Note: the PDK is modified. The flow below ran on ASAP7 with modified .lib files, in which the cells' delays, pin capacitances and power were randomly rescaled. The results are therefore not those of the original ASAP7. The other PDK files (.lef, .gds, wire RC) are unchanged.

File: config.mk
export PLATFORM = asap7
export DESIGN_NAME = axi_reg_master_arb
export DESIGN_NICKNAME = d
export VERILOG_FILES = /design/src/rtl/axi_reg_master_arb.sv
export SDC_FILE = /design/constraint.sdc
export NUM_CORES = 1
export LEC_CHECK = 0
export BUFFER_PORTS_ARGS = -buffer_cell BUFx2_ASAP7_75t_R
export CORE_MARGIN = 1.5
export CORE_UTILIZATION = 25
export CORNER = TC
export CTS_BUF_LIST = BUFx2_ASAP7_75t_R BUFx4_ASAP7_75t_R BUFx8_ASAP7_75t_R
export CTS_CLUSTER_SIZE = 14
export DETAILED_ROUTE_END_ITERATION = 10
export HOLD_SLACK_MARGIN = 6.0
export PLACE_DENSITY_LB_ADDON = 0.1
export SYNTH_ARGS = -nofsm -noshare
export SYNTH_HDL_FRONTEND = slang
export SYNTH_SLANG_ARGS = --single-unit
export TC_NLDM_LIB_FILES = /design/modified/asap7sc7p5t_AO_RVT_TT_nldm_211120.lib /design/modified/asap7sc7p5t_INVBUF_RVT_TT_nldm_220122.lib /design/modified/asap7sc7p5t_OA_RVT_TT_nldm_211120.lib /design/modified/asap7sc7p5t_SIMPLE_RVT_TT_nldm_211120.lib /design/modified/asap7sc7p5t_SEQ_RVT_TT_nldm_220123.lib
File: constraint.sdc
# times in ps, capacitances in fF
create_clock -name clk -period 1060 [get_ports clk]
set_input_delay 53 -clock clk [delete_from_list [all_inputs] [get_ports clk]]
set_output_delay 53 -clock clk [all_outputs]
set_load 1 [all_outputs]
File: src/rtl/axi_reg_master_arb.sv
// rtl/axi_reg_master_arb.sv - two-requester round-robin arbiter driving a single-beat AXI register master
module axi_reg_master_arb #(
    parameter int TIMEOUT = 64
) (
    input  logic        clk,
    input  logic        areset,
    input  logic [1:0]  req_i,
    input  logic [1:0]  we_i,
    input  logic [63:0] addr_i,
    input  logic [63:0] wdata_i,
    output logic [1:0]  done_o,
    output logic [31:0] rdata_o,
    output logic        err_o,
    output logic [31:0] awaddr_o,
    output logic        awvalid_o,
    input  logic        awready_i,
    output logic [31:0] wdata_o,
    output logic [3:0]  wstrb_o,
    output logic        wvalid_o,
    input  logic        wready_i,
    input  logic [1:0]  bresp_i,
    input  logic        bvalid_i,
    output logic        bready_o,
    output logic [31:0] araddr_o,
    output logic        arvalid_o,
    input  logic        arready_i,
    input  logic [31:0] rdata_i,
    input  logic [1:0]  rresp_i,
    input  logic        rvalid_i,
    output logic        rready_o
);

    localparam int TW = $clog2(TIMEOUT + 1);

    typedef enum logic [2:0] {IDLE, WADDR, WRESP, RADDR, RDATA, DONE} state_t;

    state_t          state;
    logic            prio;
    logic            gnt;
    logic            aw_done;
    logic            w_done;
    logic [TW-1:0]   timer;

    logic            gnt_next;
    logic            sel_we;
    logic [31:0]     sel_addr;
    logic [31:0]     sel_wdata;
    logic [1:0]      done_sel;
    logic            last_wait;
    logic            aw_hs;
    logic            w_hs;

    // prio names the requester that wins a tie: the one not served last
    always_comb begin
        gnt_next  = (req_i == 2'b11) ? prio : req_i[1];
        sel_we    = gnt_next ? we_i[1] : we_i[0];
        sel_addr  = gnt_next ? addr_i[63:32] : addr_i[31:0];
        sel_wdata = gnt_next ? wdata_i[63:32] : wdata_i[31:0];
        done_sel  = gnt ? 2'b10 : 2'b01;
        last_wait = (timer == TW'(TIMEOUT - 1));
        aw_hs     = awvalid_o & awready_i;
        w_hs      = wvalid_o & wready_i;
    end

    always_ff @(posedge clk or negedge areset) begin
        if (!areset) begin
            state     <= IDLE;
            prio      <= 1'b0;
            gnt       <= 1'b0;
            aw_done   <= 1'b0;
            w_done    <= 1'b0;
            timer     <= '0;
            done_o    <= 2'b00;
            err_o     <= 1'b0;
            rdata_o   <= 32'h0;
            awaddr_o  <= 32'h0;
            awvalid_o <= 1'b0;
            wdata_o   <= 32'h0;
            wstrb_o   <= 4'h0;
            wvalid_o  <= 1'b0;
            bready_o  <= 1'b0;
            araddr_o  <= 32'h0;
            arvalid_o <= 1'b0;
            rready_o  <= 1'b0;
        end else begin
            case (state)
                IDLE: begin
                    if (|req_i) begin
                        gnt     <= gnt_next;
                        prio    <= ~gnt_next;
                        timer   <= '0;
                        aw_done <= 1'b0;
                        w_done  <= 1'b0;
                        if (sel_we) begin
                            awaddr_o  <= sel_addr;
                            wdata_o   <= sel_wdata;
                            wstrb_o   <= 4'hF;
                            awvalid_o <= 1'b1;
                            wvalid_o  <= 1'b1;
                            state     <= WADDR;
                        end else begin
                            araddr_o  <= sel_addr;
                            arvalid_o <= 1'b1;
                            state     <= RADDR;
                        end
                    end
                end
                WADDR: begin
                    if (aw_hs) begin
                        awvalid_o <= 1'b0;
                        aw_done   <= 1'b1;
                    end
                    if (w_hs) begin
                        wvalid_o <= 1'b0;
                        w_done   <= 1'b1;
                    end
                    if ((aw_done | aw_hs) && (w_done | w_hs)) begin
                        bready_o <= 1'b1;
                        timer    <= '0;
                        state    <= WRESP;
                    end else if (last_wait) begin
                        awvalid_o <= 1'b0;
                        wvalid_o  <= 1'b0;
                        done_o    <= done_sel;
                        err_o     <= 1'b1;
                        state     <= DONE;
                    end else begin
                        timer <= timer + TW'(1);
                    end
                end
                WRESP: begin
                    if (bvalid_i) begin
                        bready_o <= 1'b0;
                        done_o   <= done_sel;
                        err_o    <= (bresp_i != 2'b00);
                        state    <= DONE;
                    end else if (last_wait) begin
                        bready_o <= 1'b0;
                        done_o   <= done_sel;
                        err_o    <= 1'b1;
                        state    <= DONE;
                    end else begin
                        timer <= timer + TW'(1);
                    end
                end
                RADDR: begin
                    if (arready_i) begin
                        arvalid_o <= 1'b0;
                        rready_o  <= 1'b1;
                        timer     <= '0;
                        state     <= RDATA;
                    end else if (last_wait) begin
                        arvalid_o <= 1'b0;
                        done_o    <= done_sel;
                        err_o     <= 1'b1;
                        state     <= DONE;
                    end else begin
                        timer <= timer + TW'(1);
                    end
                end
                RDATA: begin
                    if (rvalid_i) begin
                        rready_o <= 1'b0;
                        rdata_o  <= rdata_i;
                        done_o   <= done_sel;
                        err_o    <= (rresp_i != 2'b00);
                        state    <= DONE;
                    end else if (last_wait) begin
                        rready_o <= 1'b0;
                        done_o   <= done_sel;
                        err_o    <= 1'b1;
                        state    <= DONE;
                    end else begin
                        timer <= timer + TW'(1);
                    end
                end
                DONE: begin
                    done_o <= 2'b00;
                    err_o  <= 1'b0;
                    state  <= IDLE;
                end
                default: state <= IDLE;
            endcase
        end
    end

endmodule

File: asap7_excerpts/config.mk
# Some lines of asap7/config.mk
# A value set with ?= is a default, which the design's own settings replace.
export DONT_USE_CELLS          = *x1p*_ASAP7* *xp*_ASAP7*
export DONT_USE_CELLS          += SDF* ICG*
export IO_PLACER_H             ?= M4
export IO_PLACER_V             ?= M5
export PLACE_DENSITY ?= 0.60
export MIN_ROUTING_LAYER       ?= M2
export MIN_CLK_ROUTING_LAYER   ?= M4
export MAX_ROUTING_LAYER       ?= M7
File: asap7_excerpts/tech.lef
# Some lines of asap7/lef/asap7_tech_1x_201209.lef
LAYER M2
  TYPE ROUTING ;
  DIRECTION HORIZONTAL ;
  WIDTH 0.018 ;
  PITCH 0.045 0.036 ;
END M2
LAYER M3
  TYPE ROUTING ;
  DIRECTION VERTICAL ;
  PITCH 0.036 ;
  WIDTH 0.018 ;
END M3
LAYER M4
  TYPE ROUTING ;
  DIRECTION HORIZONTAL ;
  PITCH 0.048 ;
  WIDTH 0.024 ;
END M4
LAYER M5
  TYPE ROUTING ;
  DIRECTION VERTICAL ;
  PITCH 0.048 ;
  WIDTH 0.024 ;
END M5
LAYER M6
  TYPE ROUTING ;
  DIRECTION HORIZONTAL ;
  PITCH 0.064 ;
  WIDTH 0.032 ;
END M6
LAYER M7
  TYPE ROUTING ;
  DIRECTION VERTICAL ;
  PITCH 0.064 ;
  WIDTH 0.032 ;
  TYPE ROUTING ;
  DIRECTION VERTICAL ;
END M7
# Some lines of asap7/lef/asap7sc7p5t_28_R_1x_220121a.lef
SITE asap7sc7p5t
  CLASS CORE ;
  SIZE 0.054 BY 0.270 ;
END asap7sc7p5t
File: asap7_excerpts/setRC.tcl
# Some lines of asap7/setRC.tcl
# Resistance in kohm and capacitance in fF, per um of wire. Final timing uses extracted values instead.
set_layer_rc -layer M2 -resistance 4.62311E-02 -capacitance 1.84542E-01
set_layer_rc -layer M3 -resistance 3.63251E-02 -capacitance 1.53955E-01
set_layer_rc -layer M4 -resistance 2.03083E-02 -capacitance 1.89434E-01
set_layer_rc -layer M5 -resistance 1.93005E-02 -capacitance 1.71593E-01
set_layer_rc -layer M6 -resistance 1.18619E-02 -capacitance 1.76146E-01
set_layer_rc -layer M7 -resistance 1.25311E-02 -capacitance 1.47030E-01
set_wire_rc -signal -resistance 3.23151E-02 -capacitance 1.73323E-01
set_wire_rc -clock -resistance 5.13971E-02 -capacitance 1.44549E-01
File: asap7_excerpts/modified/cells.lib
/* modified .lib: these are not the original PDK's values */
/* Excerpt of the modified library that the flow read. Cells: for some kinds of gate, the type with
   the most total area after synthesis of the first run. It also covers part of the worst setup path
   after layout of the first run. Delay tables are given for some arcs of that path, cut to the rows
   and columns near its slews and loads. The other tables are samples, cut to their first index
   points. All files have the units and conditions of the first. Other cells, attributes and tables
   are omitted. */
/* /design/modified/asap7sc7p5t_AO_RVT_TT_nldm_211120.lib (modified) */
library (asap7sc7p5t_AO_RVT_TT_nldm_211120) {
  delay_model : table_lookup;
  capacitive_load_unit (1,ff);
  leakage_power_unit : "1pW";
  time_unit : "1ps";
  voltage_unit : "1V";
  input_threshold_pct_fall : 50;
  input_threshold_pct_rise : 50;
  nom_voltage : 0.7;
  output_threshold_pct_fall : 50;
  output_threshold_pct_rise : 50;
  slew_lower_threshold_pct_fall : 10;
  slew_lower_threshold_pct_rise : 10;
  slew_upper_threshold_pct_fall : 90;
  slew_upper_threshold_pct_rise : 90;
  lu_table_template (delay_template_7x7_x1) {
    variable_1 : input_net_transition;
    variable_2 : total_output_net_capacitance;
  }
  cell (AO21x1_ASAP7_75t_R) {
    area : 0.08748;
    leakage_power () {
      value : 196.559;
    }
    pin (Y) {
      direction : output;
      function : "(A1 * A2) + (B)";
      max_capacitance : 46.08;
    }
    pin (A1) {
      direction : input;
      capacitance : 0.550465;
    }
    pin (A2) {
      direction : input;
      capacitance : 0.56432;
    }
    pin (B) {
      direction : input;
      capacitance : 0.56503;
    }
  }
  cell (AOI21x1_ASAP7_75t_R) {
    area : 0.11664;
    pin (Y) {
      direction : output;
      function : "(!A1 * !B) + (!A2 * !B)";
      max_capacitance : 23.04;
      timing () {
        related_pin : "A2";
        timing_sense : negative_unate;
        timing_type : combinational;
        cell_fall (delay_template_7x7_x1) {
          index_1 ("40, 80, 160");
          index_2 ("2.88, 5.76, 11.52");
          values ( \
            "31.4391, 44.259, 67.8848", \
            "40.2155, 55.4888, 81.4931", \
            "52.2936, 72.1008, 103.616" \
          );
        }
      }
    }
    pin (A1) {
      direction : input;
      capacitance : 1.10139;
    }
    pin (A2) {
      direction : input;
      capacitance : 0.953656;
    }
    pin (B) {
      direction : input;
      capacitance : 1.12303;
    }
  }
}
/* /design/modified/asap7sc7p5t_INVBUF_RVT_TT_nldm_220122.lib (modified) */
library (asap7sc7p5t_INVBUF_RVT_TT_nldm_211120) {
  lu_table_template (delay_template_7x7_x1) {
    variable_1 : input_net_transition;
    variable_2 : total_output_net_capacitance;
  }
  cell (BUFx2_ASAP7_75t_R) {
    area : 0.0729;
    leakage_power () {
      value : 223.739;
    }
    pin (Y) {
      direction : output;
      function : "A";
      max_capacitance : 92.16;
    }
    pin (A) {
      direction : input;
      capacitance : 0.699905;
    }
  }
  cell (BUFx3_ASAP7_75t_R) {
    area : 0.08748;
    pin (Y) {
      direction : output;
      function : "A";
      max_capacitance : 92.16;
      timing () {
        related_pin : "A";
        timing_sense : positive_unate;
        timing_type : combinational;
        cell_rise (delay_template_7x7_x1) {
          index_1 ("160, 320");
          index_2 ("23.04, 46.08");
          values ( \
            "79.1483, 112.474", \
            "93.1574, 126.287" \
          );
        }
      }
    }
    pin (A) {
      direction : input;
      capacitance : 0.824763;
    }
  }
  cell (BUFx6f_ASAP7_75t_R) {
    area : 0.1458;
    pin (Y) {
      direction : output;
      function : "A";
      max_capacitance : 184.32;
      timing () {
        related_pin : "A";
        timing_sense : positive_unate;
        timing_type : combinational;
        cell_rise (delay_template_7x7_x1) {
          index_1 ("40, 80, 160");
          index_2 ("46.08, 92.16, 184.32");
          values ( \
            "59.8776, 93.526, 160.695", \
            "67.5465, 101.134, 168.225", \
            "77.7628, 111.409, 178.994" \
          );
        }
      }
    }
    pin (A) {
      direction : input;
      capacitance : 1.57576;
    }
  }
  cell (INVx1_ASAP7_75t_R) {
    area : 0.04374;
    leakage_power () {
      value : 62.4137;
    }
    pin (Y) {
      direction : output;
      function : "!A";
      max_capacitance : 46.08;
      timing () {
        related_pin : "A";
        timing_sense : negative_unate;
        timing_type : combinational;
        cell_rise (delay_template_7x7_x1) {
          index_1 ("5, 10, 20");
          index_2 ("0.72, 1.44, 2.88");
          values ( \
            "7.66694, 10.9238, 17.2888", \
            "9.65629, 12.8936, 19.2173", \
            "12.8685, 16.9481, 23.4927" \
          );
        }
      }
    }
    pin (A) {
      direction : input;
      capacitance : 0.818305;
    }
  }
}
/* /design/modified/asap7sc7p5t_OA_RVT_TT_nldm_211120.lib (modified) */
library (asap7sc7p5t_OA_RVT_TT_nldm_211120) {
  lu_table_template (delay_template_7x7_x1) {
    variable_1 : input_net_transition;
    variable_2 : total_output_net_capacitance;
  }
  power_lut_template (power_template_7x7_x1) {
    variable_1 : input_transition_time;
    variable_2 : total_output_net_capacitance;
  }
  cell (OA21x2_ASAP7_75t_R) {
    area : 0.10206;
    leakage_power () {
      value : 190.27;
    }
    pin (Y) {
      direction : output;
      function : "(A1 * B) + (A2 * B)";
      max_capacitance : 92.16;
      timing () {
        related_pin : "A1";
        timing_sense : positive_unate;
        timing_type : combinational;
        cell_rise (delay_template_7x7_x1) {
          index_1 ("160, 320");
          index_2 ("1.44, 2.88, 5.76");
          values ( \
            "69.3176, 74.9085, 84.0867", \
            "88.0713, 94.3677, 104.18" \
          );
        }
      }
      internal_power () {
        related_pin : "B";
        when : "(!A1 * A2)";
        rise_power (power_template_7x7_x1) {
          index_1 ("5, 10");
          index_2 ("1.44, 2.88");
          values ( \
            "0.202526, 0.212313", \
            "0.198208, 0.2077" \
          );
        }
      }
    }
    pin (A1) {
      direction : input;
      capacitance : 0.593512;
    }
    pin (A2) {
      direction : input;
      capacitance : 0.625833;
    }
    pin (B) {
      direction : input;
      capacitance : 0.61274;
    }
  }
  cell (OAI21x1_ASAP7_75t_R) {
    area : 0.11664;
    pin (Y) {
      direction : output;
      function : "(!A1 * !A2) + (!B)";
      max_capacitance : 46.08;
      timing () {
        related_pin : "A2";
        timing_sense : negative_unate;
        timing_type : combinational;
        cell_rise (delay_template_7x7_x1) {
          index_1 ("40, 80, 160");
          index_2 ("1.44, 2.88");
          values ( \
            "29.9767, 39.0716", \
            "38.2904, 49.7325", \
            "50.5175, 65.0915" \
          );
        }
      }
    }
    pin (A1) {
      direction : input;
      capacitance : 1.19027;
    }
    pin (A2) {
      direction : input;
      capacitance : 1.01917;
    }
    pin (B) {
      direction : input;
      capacitance : 1.33824;
    }
  }
}
/* /design/modified/asap7sc7p5t_SIMPLE_RVT_TT_nldm_211120.lib (modified) */
library (asap7sc7p5t_SIMPLE_RVT_TT_nldm_211120) {
  lu_table_template (delay_template_7x7_x1) {
    variable_1 : input_net_transition;
    variable_2 : total_output_net_capacitance;
  }
  power_lut_template (power_template_7x7_x1) {
    variable_1 : input_transition_time;
    variable_2 : total_output_net_capacitance;
  }
  cell (AND3x1_ASAP7_75t_R) {
    area : 0.08748;
    leakage_power () {
      value : 228.725;
    }
    pin (Y) {
      direction : output;
      function : "(A * B * C)";
      max_capacitance : 46.08;
      timing () {
        related_pin : "A";
        timing_sense : positive_unate;
        timing_type : combinational;
        cell_rise (delay_template_7x7_x1) {
          index_1 ("5, 10, 20");
          index_2 ("0.72, 1.44, 2.88");
          values ( \
            "23.8745, 27.9973, 35.0481", \
            "25.2869, 29.4613, 36.4311", \
            "28.411, 32.4653, 39.5038" \
          );
        }
      }
    }
    pin (A) {
      direction : input;
      capacitance : 0.53078;
    }
    pin (B) {
      direction : input;
      capacitance : 0.497714;
    }
    pin (C) {
      direction : input;
      capacitance : 0.497061;
    }
  }
  cell (NAND2x1_ASAP7_75t_R) {
    area : 0.08748;
    leakage_power () {
      value : 135.029;
    }
    pin (Y) {
      direction : output;
      function : "(!A) + (!B)";
      max_capacitance : 46.08;
      timing () {
        related_pin : "A";
        timing_sense : negative_unate;
        timing_type : combinational;
        cell_rise (delay_template_7x7_x1) {
          index_1 ("10, 20, 40");
          index_2 ("11.52, 23.04");
          values ( \
            "59.6325, 108.67", \
            "63.5945, 112.594", \
            "71.6003, 120.901" \
          );
        }
      }
      internal_power () {
        related_pin : "B";
        rise_power (power_template_7x7_x1) {
          index_1 ("5, 10, 20");
          index_2 ("0.72, 1.44");
          values ( \
            "0.139604, 0.145158", \
            "0.134112, 0.138463", \
            "0.128679, 0.13199" \
          );
        }
      }
    }
    pin (A) {
      direction : input;
      capacitance : 1.34665;
    }
    pin (B) {
      direction : input;
      capacitance : 1.34685;
    }
  }
  cell (NOR2x1_ASAP7_75t_R) {
    area : 0.08748;
    leakage_power () {
      value : 159.202;
    }
    pin (Y) {
      direction : output;
      function : "(!A * !B)";
      max_capacitance : 46.08;
      timing () {
        related_pin : "A";
        timing_sense : negative_unate;
        timing_type : combinational;
        cell_rise (delay_template_7x7_x1) {
          index_1 ("5, 10, 20");
          index_2 ("0.72, 1.44, 2.88");
          values ( \
            "12.155, 15.8294, 23.068", \
            "14.1242, 17.8276, 25.1039", \
            "17.2507, 21.3716, 28.687" \
          );
        }
      }
    }
    pin (A) {
      direction : input;
      capacitance : 0.931265;
    }
    pin (B) {
      direction : input;
      capacitance : 0.945977;
    }
  }
  cell (OR3x1_ASAP7_75t_R) {
    area : 0.08748;
    leakage_power () {
      value : 150.155;
    }
    pin (Y) {
      direction : output;
      function : "(A) + (B) + (C)";
      max_capacitance : 46.08;
      timing () {
        related_pin : "A";
        timing_sense : positive_unate;
        timing_type : combinational;
        cell_rise (delay_template_7x7_x1) {
          index_1 ("5, 10");
          index_2 ("0.72, 1.44");
          values ( \
            "18.8927, 23.2383", \
            "21.2722, 25.6096" \
          );
        }
      }
    }
    pin (A) {
      direction : input;
      capacitance : 0.66249;
    }
    pin (B) {
      direction : input;
      capacitance : 0.619429;
    }
    pin (C) {
      direction : input;
      capacitance : 0.61975;
    }
  }
  cell (TIEHIx1_ASAP7_75t_R) {
    area : 0.04374;
    leakage_power () {
      value : 1.53446;
    }
    pin (H) {
      direction : output;
      function : "1";
    }
  }
}
/* /design/modified/asap7sc7p5t_SEQ_RVT_TT_nldm_220123.lib (modified) */
library (asap7sc7p5t_SEQ_RVT_TT_nldm_220123) {
  lu_table_template (delay_template_7x7) {
    variable_1 : input_net_transition;
    variable_2 : total_output_net_capacitance;
  }
  power_lut_template (passive_power_template_7x1) {
    variable_1 : input_transition_time;
  }
  cell (DFFASRHQNx1_ASAP7_75t_R) {
    area : 0.37908;
    leakage_power () {
      value : 398.206;
    }
    pin (QN) {
      direction : output;
      function : "IQN";
      max_capacitance : 46.08;
      timing () {
        related_pin : "CLK";
        timing_sense : non_unate;
        timing_type : rising_edge;
        cell_fall (delay_template_7x7) {
          index_1 ("20, 40");
          index_2 ("1.44, 2.88");
          values ( \
            "68.2743, 78.0907", \
            "74.3925, 84.2118" \
          );
        }
      }
    }
    pin (CLK) {
      direction : input;
      capacitance : 0.606398;
      internal_power () {
        when : "(!D * !RESETN * !SETN * !QN)";
        rise_power (passive_power_template_7x1) {
          index_1 ("5, 10");
          values ( \
            "0.320417, 0.31693" \
          );
        }
      }
    }
    pin (D) {
      direction : input;
      capacitance : 0.735799;
    }
    pin (RESETN) {
      direction : input;
      capacitance : 0.969125;
    }
    pin (SETN) {
      direction : input;
      capacitance : 1.41408;
    }
    ff (IQN,IQNN) {
      clear : "!SETN";
      clocked_on : "CLK";
      next_state : "!D";
      preset : "!RESETN";
    }
  }
}
Results with the modified .lib:
## Use of the excerpt's cells after synthesis of the first run

Cells by type:

| cell | count | area of all instances (µm²) |
|---|---|---|
| DFFASRHQNx1 | 151 | 57.241 |
| OA21x2 | 119 | 12.145 |
| NAND2x1 | 108 | 9.448 |
| AO21x1 | 101 | 8.835 |
| INVx1 | 152 | 6.648 |
| AND3x1 | 71 | 6.211 |
| BUFx2 | 44 | 3.208 |
| NOR2x1 | 32 | 2.799 |
| OAI21x1 | 10 | 1.166 |
| OR3x1 | 13 | 1.137 |
| BUFx6f | 6 | 0.875 |
| BUFx3 | 8 | 0.700 |
| AOI21x1 | 5 | 0.583 |
| TIEHIx1 | 1 | 0.044 |
| other types (15) | 35 | 4.461 |
| all cells | 856 | 115.503 |

## Worst setup path after layout of the first run, arc by arc

With extracted wires. A load is pins plus wire; the timer also models wire resistance, so a delay can differ from the table's value at that load.

| start of the path | value |
|---|---|
| kind | register to register |
| launch clock arrival | 79.7 ps |

Arc by arc:

| cell | pins | edges | wire delay to the input (ps) | input slew (ps) | load (fF) | arc delay (ps) |
|---|---|---|---|---|---|---|
| DFFASRHQNx1 | CLK->QN | rise->fall | 0.0 | 20.3 | 2.50 | 75.5 |
| NAND2x1 | A->Y | fall->rise | 0.1 | 38.8 | 17.00 | 91.1 |
| BUFx3 | A->Y | rise->rise | 1.2 | 180.3 | 34.79 | 84.0 |
| AOI21x1 | A2->Y | rise->fall | 28.5 | 154.9 | 3.66 | 56.7 |
| OAI21x1 | A2->Y | fall->rise | 0.1 | 89.3 | 1.62 | 41.2 |
| BUFx6f | A->Y | rise->rise | 0.1 | 47.8 | 72.88 | 68.3 |
| BUFx6f | A->Y | rise->rise | 8.0 | 139.3 | 75.78 | 70.9 |
| OA21x2 | A1->Y | rise->rise | 55.6 | 215.9 | 0.82 | 73.3 |

| end of the path | value |
|---|---|
| arrival time | 734.4 ps |
| required time | 1117.8 ps |
| setup slack | 383.4 ps |

Results with the modified .lib:
==> qor.yml, run 1 <==
num_vias: 9162
wl_m4_um: 393
period_minus_slack_ps: 677
grt_pass1_vias: 8396
synthCells: 856
crit_path_max_fanout: 69
rows: 79
coreArea_um2: 457
timing.final.crit_share_pct: 63.8
die_h_um: 24.5
gr-total-overflow: 0
yosysUniqueCellTypes: 29
synth-main-ff-cell: "DFFASRHQNx1"
synth_area_leaders: "DFFASRHQNx1, OA21x2, NAND2x1"
synth_warnings: 1
fp.dieW_um: 24.5
cts.path.max_buffers: 2
crit_arrival_ps: 734
clk_pin_slew_ps: 20
ant_nets: 0
tns_ps: 0
numClockSinks: 151
multiInputGateArea_um2: 46.8
critPathSlowestCell: "NAND2x1"
cts_root_buf: "BUFx8"
cts_htree_levels: 4
cp_top_family: "buffers and inverters"
status: "complete, no violations"
fin_nets: 1498
start_util_pct: 25.3
grt_pass1_wl_um: 4980
routedWlPerCell_um: 2.27
slew_viol_final: 0
drt_iter0_markers: 140
grt_max_degree: 78
syn2layout_area_growth_pct: 32.2
cap_viol_max_count: 0
hold_class: "input pin to register"
finalSetupViolCount: 0
hold_slack_ps: 14.1
post-route-drc-count: 0
final-hold-violation-count: 0
path_cells: "NAND2x1, BUFx3, AOI21x1, OAI21x1, BUFx6f, BUFx6f, OA21x2"
cts_tree: "built"
synth.yosys.seq_area_share_pct: 49.6
cts_buffers: 17
slew_headroom_pct: 21.9
wl_m3_um: 1400
setup.worst_path.end_class: "register"
synth_largest_area_cell: "DFFASRHQNx1"
finalClockSkew_ps: 4.79
synth_top_area_share_pct: 49.6
pwr_density_cell_nw_per_um2: 6490
synth-seq-cells: 151
seq_area_um2: 57.2
p_leak_nw: 154
critPathKind: "register to register"
avgViaCountPerCell: 6.14
path_buf_inv: 3
critical_path.max_stage_delay_ps: 91
max_freq_mhz: 1480
drive_gt1_share_pct: 39.3
cpMostUsedCell: "BUFx6f"
diodes: 0
grt_usage_pct: 6.83
syn_avg_cell_area_um2: 0.135
m2Wirelength_um: 1400
final_common_cell: "BUFx2"
dp_hpwl_um: 2510
design.die.area_um2: 600
routed_wl_um: 3390
synth.cell_area_um2: 116
cts.repair.resized: 0
fill_cells: 2380
first_pass_iters: 4
worst_slew_pin_slew_ps: 250
worstSetupStartpointType: "register"
place.gp.congestion: 0.534
port_buffers: 314
crit_required_ps: 1118
most-common-layout-cells: "BUFx2, INVx1, DFFASRHQNx1, TIEHIx1, OA21x2"
async_flop_share_pct: 100
clock_latency_ps: 80
num_io_pins: 315
ir_worst_vdd_v: 0.00214
grt_setup_unrepaired: "no"
[cell usage after synthesis, types with 6 or more instances]
master         n
AND3x1        71
AO21x1       101
BUFx2         44
BUFx3          8
BUFx6f         6
DFFASRHQNx1  151
INVx1        152
NAND2x1      108
NOR2x1        32
OA21x2       119
OAI21x1       10
OR3x1         13
[per-layer routing]
metal / vias up / track usage [%] / part of all wire, %
M7: - / 0 / 0
M6: 0 / 0 / 0
M5: 0 / 2.80 / 5.7
M4: 162 / 4.30 / 12
M3: 488 / 11.6 / 41
M2: 4984 / 15.5 / 41
M1: 3528 / - / -
[power breakdown]
part,total (W),switching [W],internal [W]
Clock,0.000131,0.0000778,0.0000530
Combinational,0.000440,0.000217,0.000223
Sequential,0.000421,0.0000754,0.000345
[registers in the layout (all words and copies together) (netlist names), 2 cells and up]
name      flops
state         3
awaddr_o     32
timer         7
araddr_o     32
done_o        2
wdata_o      32
rdata_o      32
[path summary, 6_finish.rpt]
check,from,end,slack (ps),cells after the start
max in group asynchronous,areset,araddr_o[3],857,4
min reg2reg,wstrb_o[0],wstrb_o[0],66,1
max reg2reg,prio,awaddr_o[20],383,7
max,prio,awaddr_o[20],383,7
min in group asynchronous,areset,rdata_o[2],21,3
min,arready_i,rready_o,14,2
[metrics by stage]
| step | utilization (%) | area (um^2) | instances | setup WS, ps | power [W] |
|---|---|---|---|---|---|
| after floorplan | - | 122 | 1006 | 699 | 0.000751 |
| after global placement | 31.9 | 146 | 1429 | 427 | 0.000871 |
| after detailed placement | 31.9 | 146 | 1429 | 421 | 0.000872 |
| after CTS | 33.4 | 153 | 1492 | 424 | 0.00101 |
| after global routing | 33.4 | 153 | 1493 | 380 | 0.00104 |
| final | 33.4 | 153 | 1493 | 383 | 0.000991 |
[kinds of logic (layout without fill, tap and decap cells)]
logic type      Yosys count  in the layout  share of synthesized area (%)
buf+inv                 210            539                           9.90
compound gates          253            253                           21.9
simple gates            241            241                           18.6
flops                   151            151                           49.6
other cells               1            151                         0.0379
[area by class of cell]
class | instances | share of cell area, %
Tie cell | 151 | 4.33
Sequential cell | 151 | 37.5
Clock buffer | 23 | 2.57
Inverter | 152 | 4.35
Timing Repair Buffer | 356 | 17.2
Tap cell | 158 | 3.02
Multi-Input combinational cell | 494 | 30.6
Clock inverter | 8 | 0.363
[repair_timing]
item	4_1_cts	5_1_grt
hold buffers	32	1
setup buffers	0	0
hold endpoints to repair	106	3
Note: power is estimated with default switching activity, not from simulation.
==> run 2, diff against run 1 <==
Settings changed: ABC_AREA set to 1.
Clock period 1060 ps to 700 ps, I/O delays scaled along.
Results with the modified .lib:
==> run 2 against run 1 <==
Compared with the run above: synthesized cell count grew 4.8%; sequential power rose by 30%; register-to-register slack worse by 180 ps; first-iteration DRC count is 3.6% higher; count of clock-buffer cells in the layout shrank 3; combinational power increased by 76%; sequential cell count unchanged; maximum frequency is 35% higher; largest cell class unchanged.
==> qor.yml, run 2 <==
drt_iter0_markers: 145
slew_viol_final: 0
synth.yosys.seq_area_share_pct: 45.6
grt_usage_pct: 6.82
post-route-drc-count: 0
slew_headroom_pct: 7.93
routedWlPerCell_um: 2.19
path_cells: "NAND2x1, NOR2x2, AND2x2, INVx1, AO21x1"
cts_htree_levels: 4
grt_pass1_wl_um: 5360
worstSetupStartpointType: "register"
cts_buffers: 17
rows: 82
pwr_density_cell_nw_per_um2: 8940
num_vias: 9893
finalWorstSetupSlack_ps: 200
critPathSlowestCell: "INVx1"
setup.worst_path.end_class: "register"
design.die.area_um2: 646
place.gp.congestion: 0.553
cts_tree: "built"
coreArea_um2: 495
finalClockSkew_ps: 5.32
dp_worst_setup_slack_ps: 203
synth_warnings: 1
ant_nets: 0
gr-total-overflow: 0
critical_path.max_stage_delay_ps: 119
period_minus_slack_ps: 500
syn_avg_cell_area_um2: 0.140
clk_pin_slew_ps: 21
wl_m4_um: 324
hold_class: "input pin to register"
wl_m3_um: 1580
synthCells: 897
cap_viol_max_count: 0
die_h_um: 25.4
final-hold-violation-count: 0
fill_cells: 2583
yosysUniqueCellTypes: 29
cts.path.max_buffers: 2
final_common_cell: "BUFx2"
synth-main-ff-cell: "DFFASRHQNx1"
routed_wl_um: 3600
grt_pass1_vias: 9331
crit_required_ps: 758
clock_latency_ps: 80
syn2layout_area_growth_pct: 34.4
port_buffers: 314
synth_area_leaders: "DFFASRHQNx1, OAI21x1, INVx1"
worst_slew_pin_slew_ps: 295
dp_hpwl_um: 2730
synth_largest_area_cell: "DFFASRHQNx1"
crit_path_max_fanout: 34
num_io_pins: 315
timing.final.crit_share_pct: 71.4
async_flop_share_pct: 100
status: "complete, no violations"
power_w: 0.00151
tns_ps: 0
grt_setup_unrepaired: "no"
p_leak_nw: 168
grt_max_degree: 67
diodes: 0
synth.cell_area_um2: 126
synth_top_area_share_pct: 45.6
m2Wirelength_um: 1390
most-common-layout-cells: "BUFx2, OAI21x1, INVx1, DFFASRHQNx1, TIEHIx1"
critPathKind: "register to register"
fin_nets: 1641
crit_arrival_ps: 557
synth.top_cells.by_count: "OAI21x1, INVx1, DFFASRHQNx1"
max_freq_mhz: 2000
avgViaCountPerCell: 6.02
finalSetupViolCount: 0
cts_root_buf: "BUFx8"
start_util_pct: 25.4
drive_gt1_share_pct: 38.3
synth-seq-cells: 151
first_pass_iters: 3
maxUsedRoutingLayer: "M5"
fp.dieW_um: 25.4
numClockSinks: 151
ir_worst_vdd_v: 0.00182
cts_setup_buffers: 0
yosys.cell_count.top_type: "OAI21x1"
[run 2: timing repair]
item	in CTS	in global routing
endpoints found under the hold margin	191	0
endpoints found under the setup margin	0	0
hold buffers	133	0
[run 2: worst max-delay path, delay by kind of cell, from the launching register on]
family | cells | cell delay, ps
buffers and inverters | 1 | 119
AO/OA/AOI/OAI | 1 | 65
AND/OR/NAND/NOR | 3 | 187
flip-flops | 1 | 90
[run 2: area by class of cell]
cell class | instances | area (um^2) | share of cell area (%)
flip-flops and latches | 151 | 57.2 | 33.9
clock buffers | 20 | 3.30 | 1.95
clock inverters | 11 | 0.700 | 0.415
inverters | 168 | 7.48 | 4.43
multi-input cells | 519 | 54.7 | 32.4
repair buffers | 458 | 34.0 | 20.2
well taps | 164 | 4.78 | 2.83
tie cells | 151 | 6.60 | 3.91
[run 2: logic make-up (layout without fill, tap and decap cells)]
kind of cell	count (synthesis)	in the layout	share of synthesized area (%)
AO/OA/AOI/OAI	248	248	22.0
other	1	151	0.0348
AND/OR/NAND/NOR	269	269	21.3
XOR/XNOR	2	2	0.255
buffers and inverters	226	657	10.8
flip-flops	151	151	45.6
[run 2: worst paths after layout]
kind | startpoint | endpoint | slack (ps) | cells after the start
max | state[1] | rdata_o[27] | 200 | 5
min | addr_i[25] | araddr_o[25] | 14 | 4
max reg2reg | state[1] | rdata_o[27] | 200 | 5
min reg2reg | wstrb_o[0] | wstrb_o[0] | 67 | 1
max in group asynchronous | areset | wdata_o[30] | 572 | 5
min in group asynchronous | areset | timer[3] | 18 | 5
[run 2: stage by stage]
stage | std cells | hold slack, ps | utilization, % | cell area (um^2)
after floorplan | 1047 | 12.1 | - | 132
after global placement | 1478 | 53.6 | 31.3 | 155
after detailed placement | 1478 | 53.6 | 31.3 | 155
after CTS | 1642 | 7.00 | 34.1 | 169
after global routing | 1642 | 6.28 | 34.1 | 169
final | 1642 | 14.4 | 34.1 | 169
[run 2: where the power goes]
group	switching [W]	total (W)	internal, W
clock	0.000119	0.000188	0.0000686
combinational	0.000504	0.000775	0.000270
sequential	0.0000497	0.000547	0.000497
total	0.000673	0.00151	0.000837
[run 2: routing by layer]
| layer | global-route usage, % | up-vias |
|---|---|---|
| M5 | 3.76 | 0 |
| M1 | - | 3819 |
| M4 | 3.72 | 232 |
| M6 | 0 | 0 |
| M3 | 12.2 | 476 |
| M7 | 0 | - |
| M2 | 14.2 | 5366 |
==> run 3, diff against run 2 <==
Settings changed: ABC_AREA 1 to 0.
Clock period 700 ps to 525 ps, I/O delays scaled along.
Results with the modified .lib:
==> run 3 against run 2 <==
Compared with the run above: routed wire length shrank 5.4%; clock skew grew 0.86 ps; total power grew 32%; cell area shrank 6.5%; sequential share of layout area grew 2.4 points; critical path type unchanged; largest cell class unchanged.
==> qor.yml, run 3 (synthesis results as in run 1) <==
cts_buffers: 17
die_h_um: 24.5
num_io_pins: 315
finalSetupViolCount: 0
period_minus_slack_ps: 452
fill_cells: 2351
critPathKind: "register to register"
gr-total-overflow: 0
worst_slew_pin_slew_ps: 221
place.gp.congestion: 0.534
port_buffers: 314
clock_latency_ps: 80
grt_pass1_wl_um: 5000
grt_pass1_vias: 8773
drive_gt1_share_pct: 42.0
hold_class: "input pin to register"
final_common_cell: "BUFx2"
cts_tree: "built"
ir_worst_vdd_v: 0.00492
grt_max_degree: 90
routedWlPerCell_um: 2.19
crit_required_ps: 581
timing.final.crit_share_pct: 86.1
crit_arrival_ps: 508
multiInputGateArea_um2: 46.8
start_util_pct: 25.3
p_leak_nw: 164
most-common-layout-cells: "BUFx2, INVx1, DFFASRHQNx1, TIEHIx1, OA21x2"
cts_hold_buf: 94
fp.dieW_um: 24.5
pwr_density_cell_nw_per_um2: 12700
dp_worst_setup_slack_ps: 94.0
slew_headroom_pct: 31.0
status: "complete, no violations"
numClockSinks: 151
post-route-drc-count: 0
tns_ps: 0
syn2layout_area_growth_pct: 36.6
final-hold-violation-count: 0
diodes: 0
cts_root_buf: "BUFx8"
dp_hpwl_um: 2510
slew_viol_final: 0
fin_nets: 1562
grt_usage_pct: 6.77
seq_area_um2: 57.2
clk_pin_slew_ps: 20
routed_wl_um: 3410
first_pass_iters: 3
grt_setup_unrepaired: "no"
drt_iter0_markers: 182
crit_path_max_fanout: 89
num_vias: 9492
rows: 79
cts_setup_buffers: 0
setup.worst_path.end_class: "register"
avgViaCountPerCell: 6.10
design.die.area_um2: 600
finalClockSkew_ps: 6.19
cap_viol_max_count: 0
cts_htree_levels: 4
max_freq_mhz: 2210
worstSetupStartpointType: "register"
finalWorstSetupSlack_ps: 72.7
coreArea_um2: 457
ant_nets: 0
cts.path.max_buffers: 2
run 3: changes by cell type in the layout (fill, tap and decap cells not counted), sizes merged, moves of 4 or more:
cell,previous run,this run
BUF,478,446
OR3,66,13
AND3,39,72
OA211,0,4
AND2,14,3
OAI21,178,10
AOI21,20,5
NOR2,21,32
AO21,45,101
OA22,0,5
OA21,3,119
INV,179,156
NAND2,125,108
run 3: metrics by stage:
stage / std cells / instance area (um^2) / total power (W) / hold slack, ps / utilization (%)
floorplan: 1006 / 122 / 0.00152 / 3.39 / -
CTS: 1556 / 158 / 0.00202 / 6.28 / 34.5
finish: 1556 / 158 / 0.00200 / 10.5 / 34.5
global route: 1556 / 158 / 0.00209 / 6.10 / 34.5
detailed placement: 1432 / 147 / 0.00176 / 37.5 / 32.1
global placement: 1432 / 147 / 0.00176 / 39.4 / 32.1
run 3: worst paths after layout:
path                            start           end  slack (ps)  cells past startpoint
min                        wdata_i[0]    wdata_o[0]          11                      3
min in group asynchronous      areset   rdata_o[27]          11                      4
max in group asynchronous      areset    wdata_o[7]         431                      4
max reg2reg                  state[0]  awaddr_o[31]          73                      6
min reg2reg                       gnt     done_o[1]          68                      1
max                          state[0]  awaddr_o[31]          73                      6
run 3: layout make-up:
cell class                 instances  share of cell area [%]
timing repair buffer             420                    20.1
tie                              151                    4.19
clock buffer                      26                    2.49
clock inverter                     4                   0.157
multi-input combinational        494                    29.6
sequential                       151                    36.3
tap                              158                    2.92
inverter                         152                    4.21
run 3: per-layer routing:
metal / wire length [um] / part of all wire [%] / GRT usage (%) / vias up
M1: - / - / - / 3655
M2: 1410 / 41 / 15.4 / 5152
M3: 1420 / 42 / 11.8 / 520
M4: 383 / 11 / 3.75 / 165
M5: 201 / 5.9 / 2.81 / 0
M6: 0 / 0 / 0 / 0
M7: 0 / 0 / 0 / -
run 3: report_power, final:
part / leakage [nW] / total [W] / internal [W] / switching, W
combinational: 117 / 0.000901 / 0.000457 / 0.000444
sequential: 38.4 / 0.000845 / 0.000697 / 0.000148
clock: 8.78 / 0.000250 / 0.000101 / 0.000149
total: 164 / 0.00200 / 0.00125 / 0.000741
run 3: worst max-delay path: stages, from the launching register on:
cell	delay, ps
DFFASRHQNx1	105
AND3x4	50
OA21x2	43
OAI21x1	41
BUFx24	54
NAND2x1	38
OA21x2	39
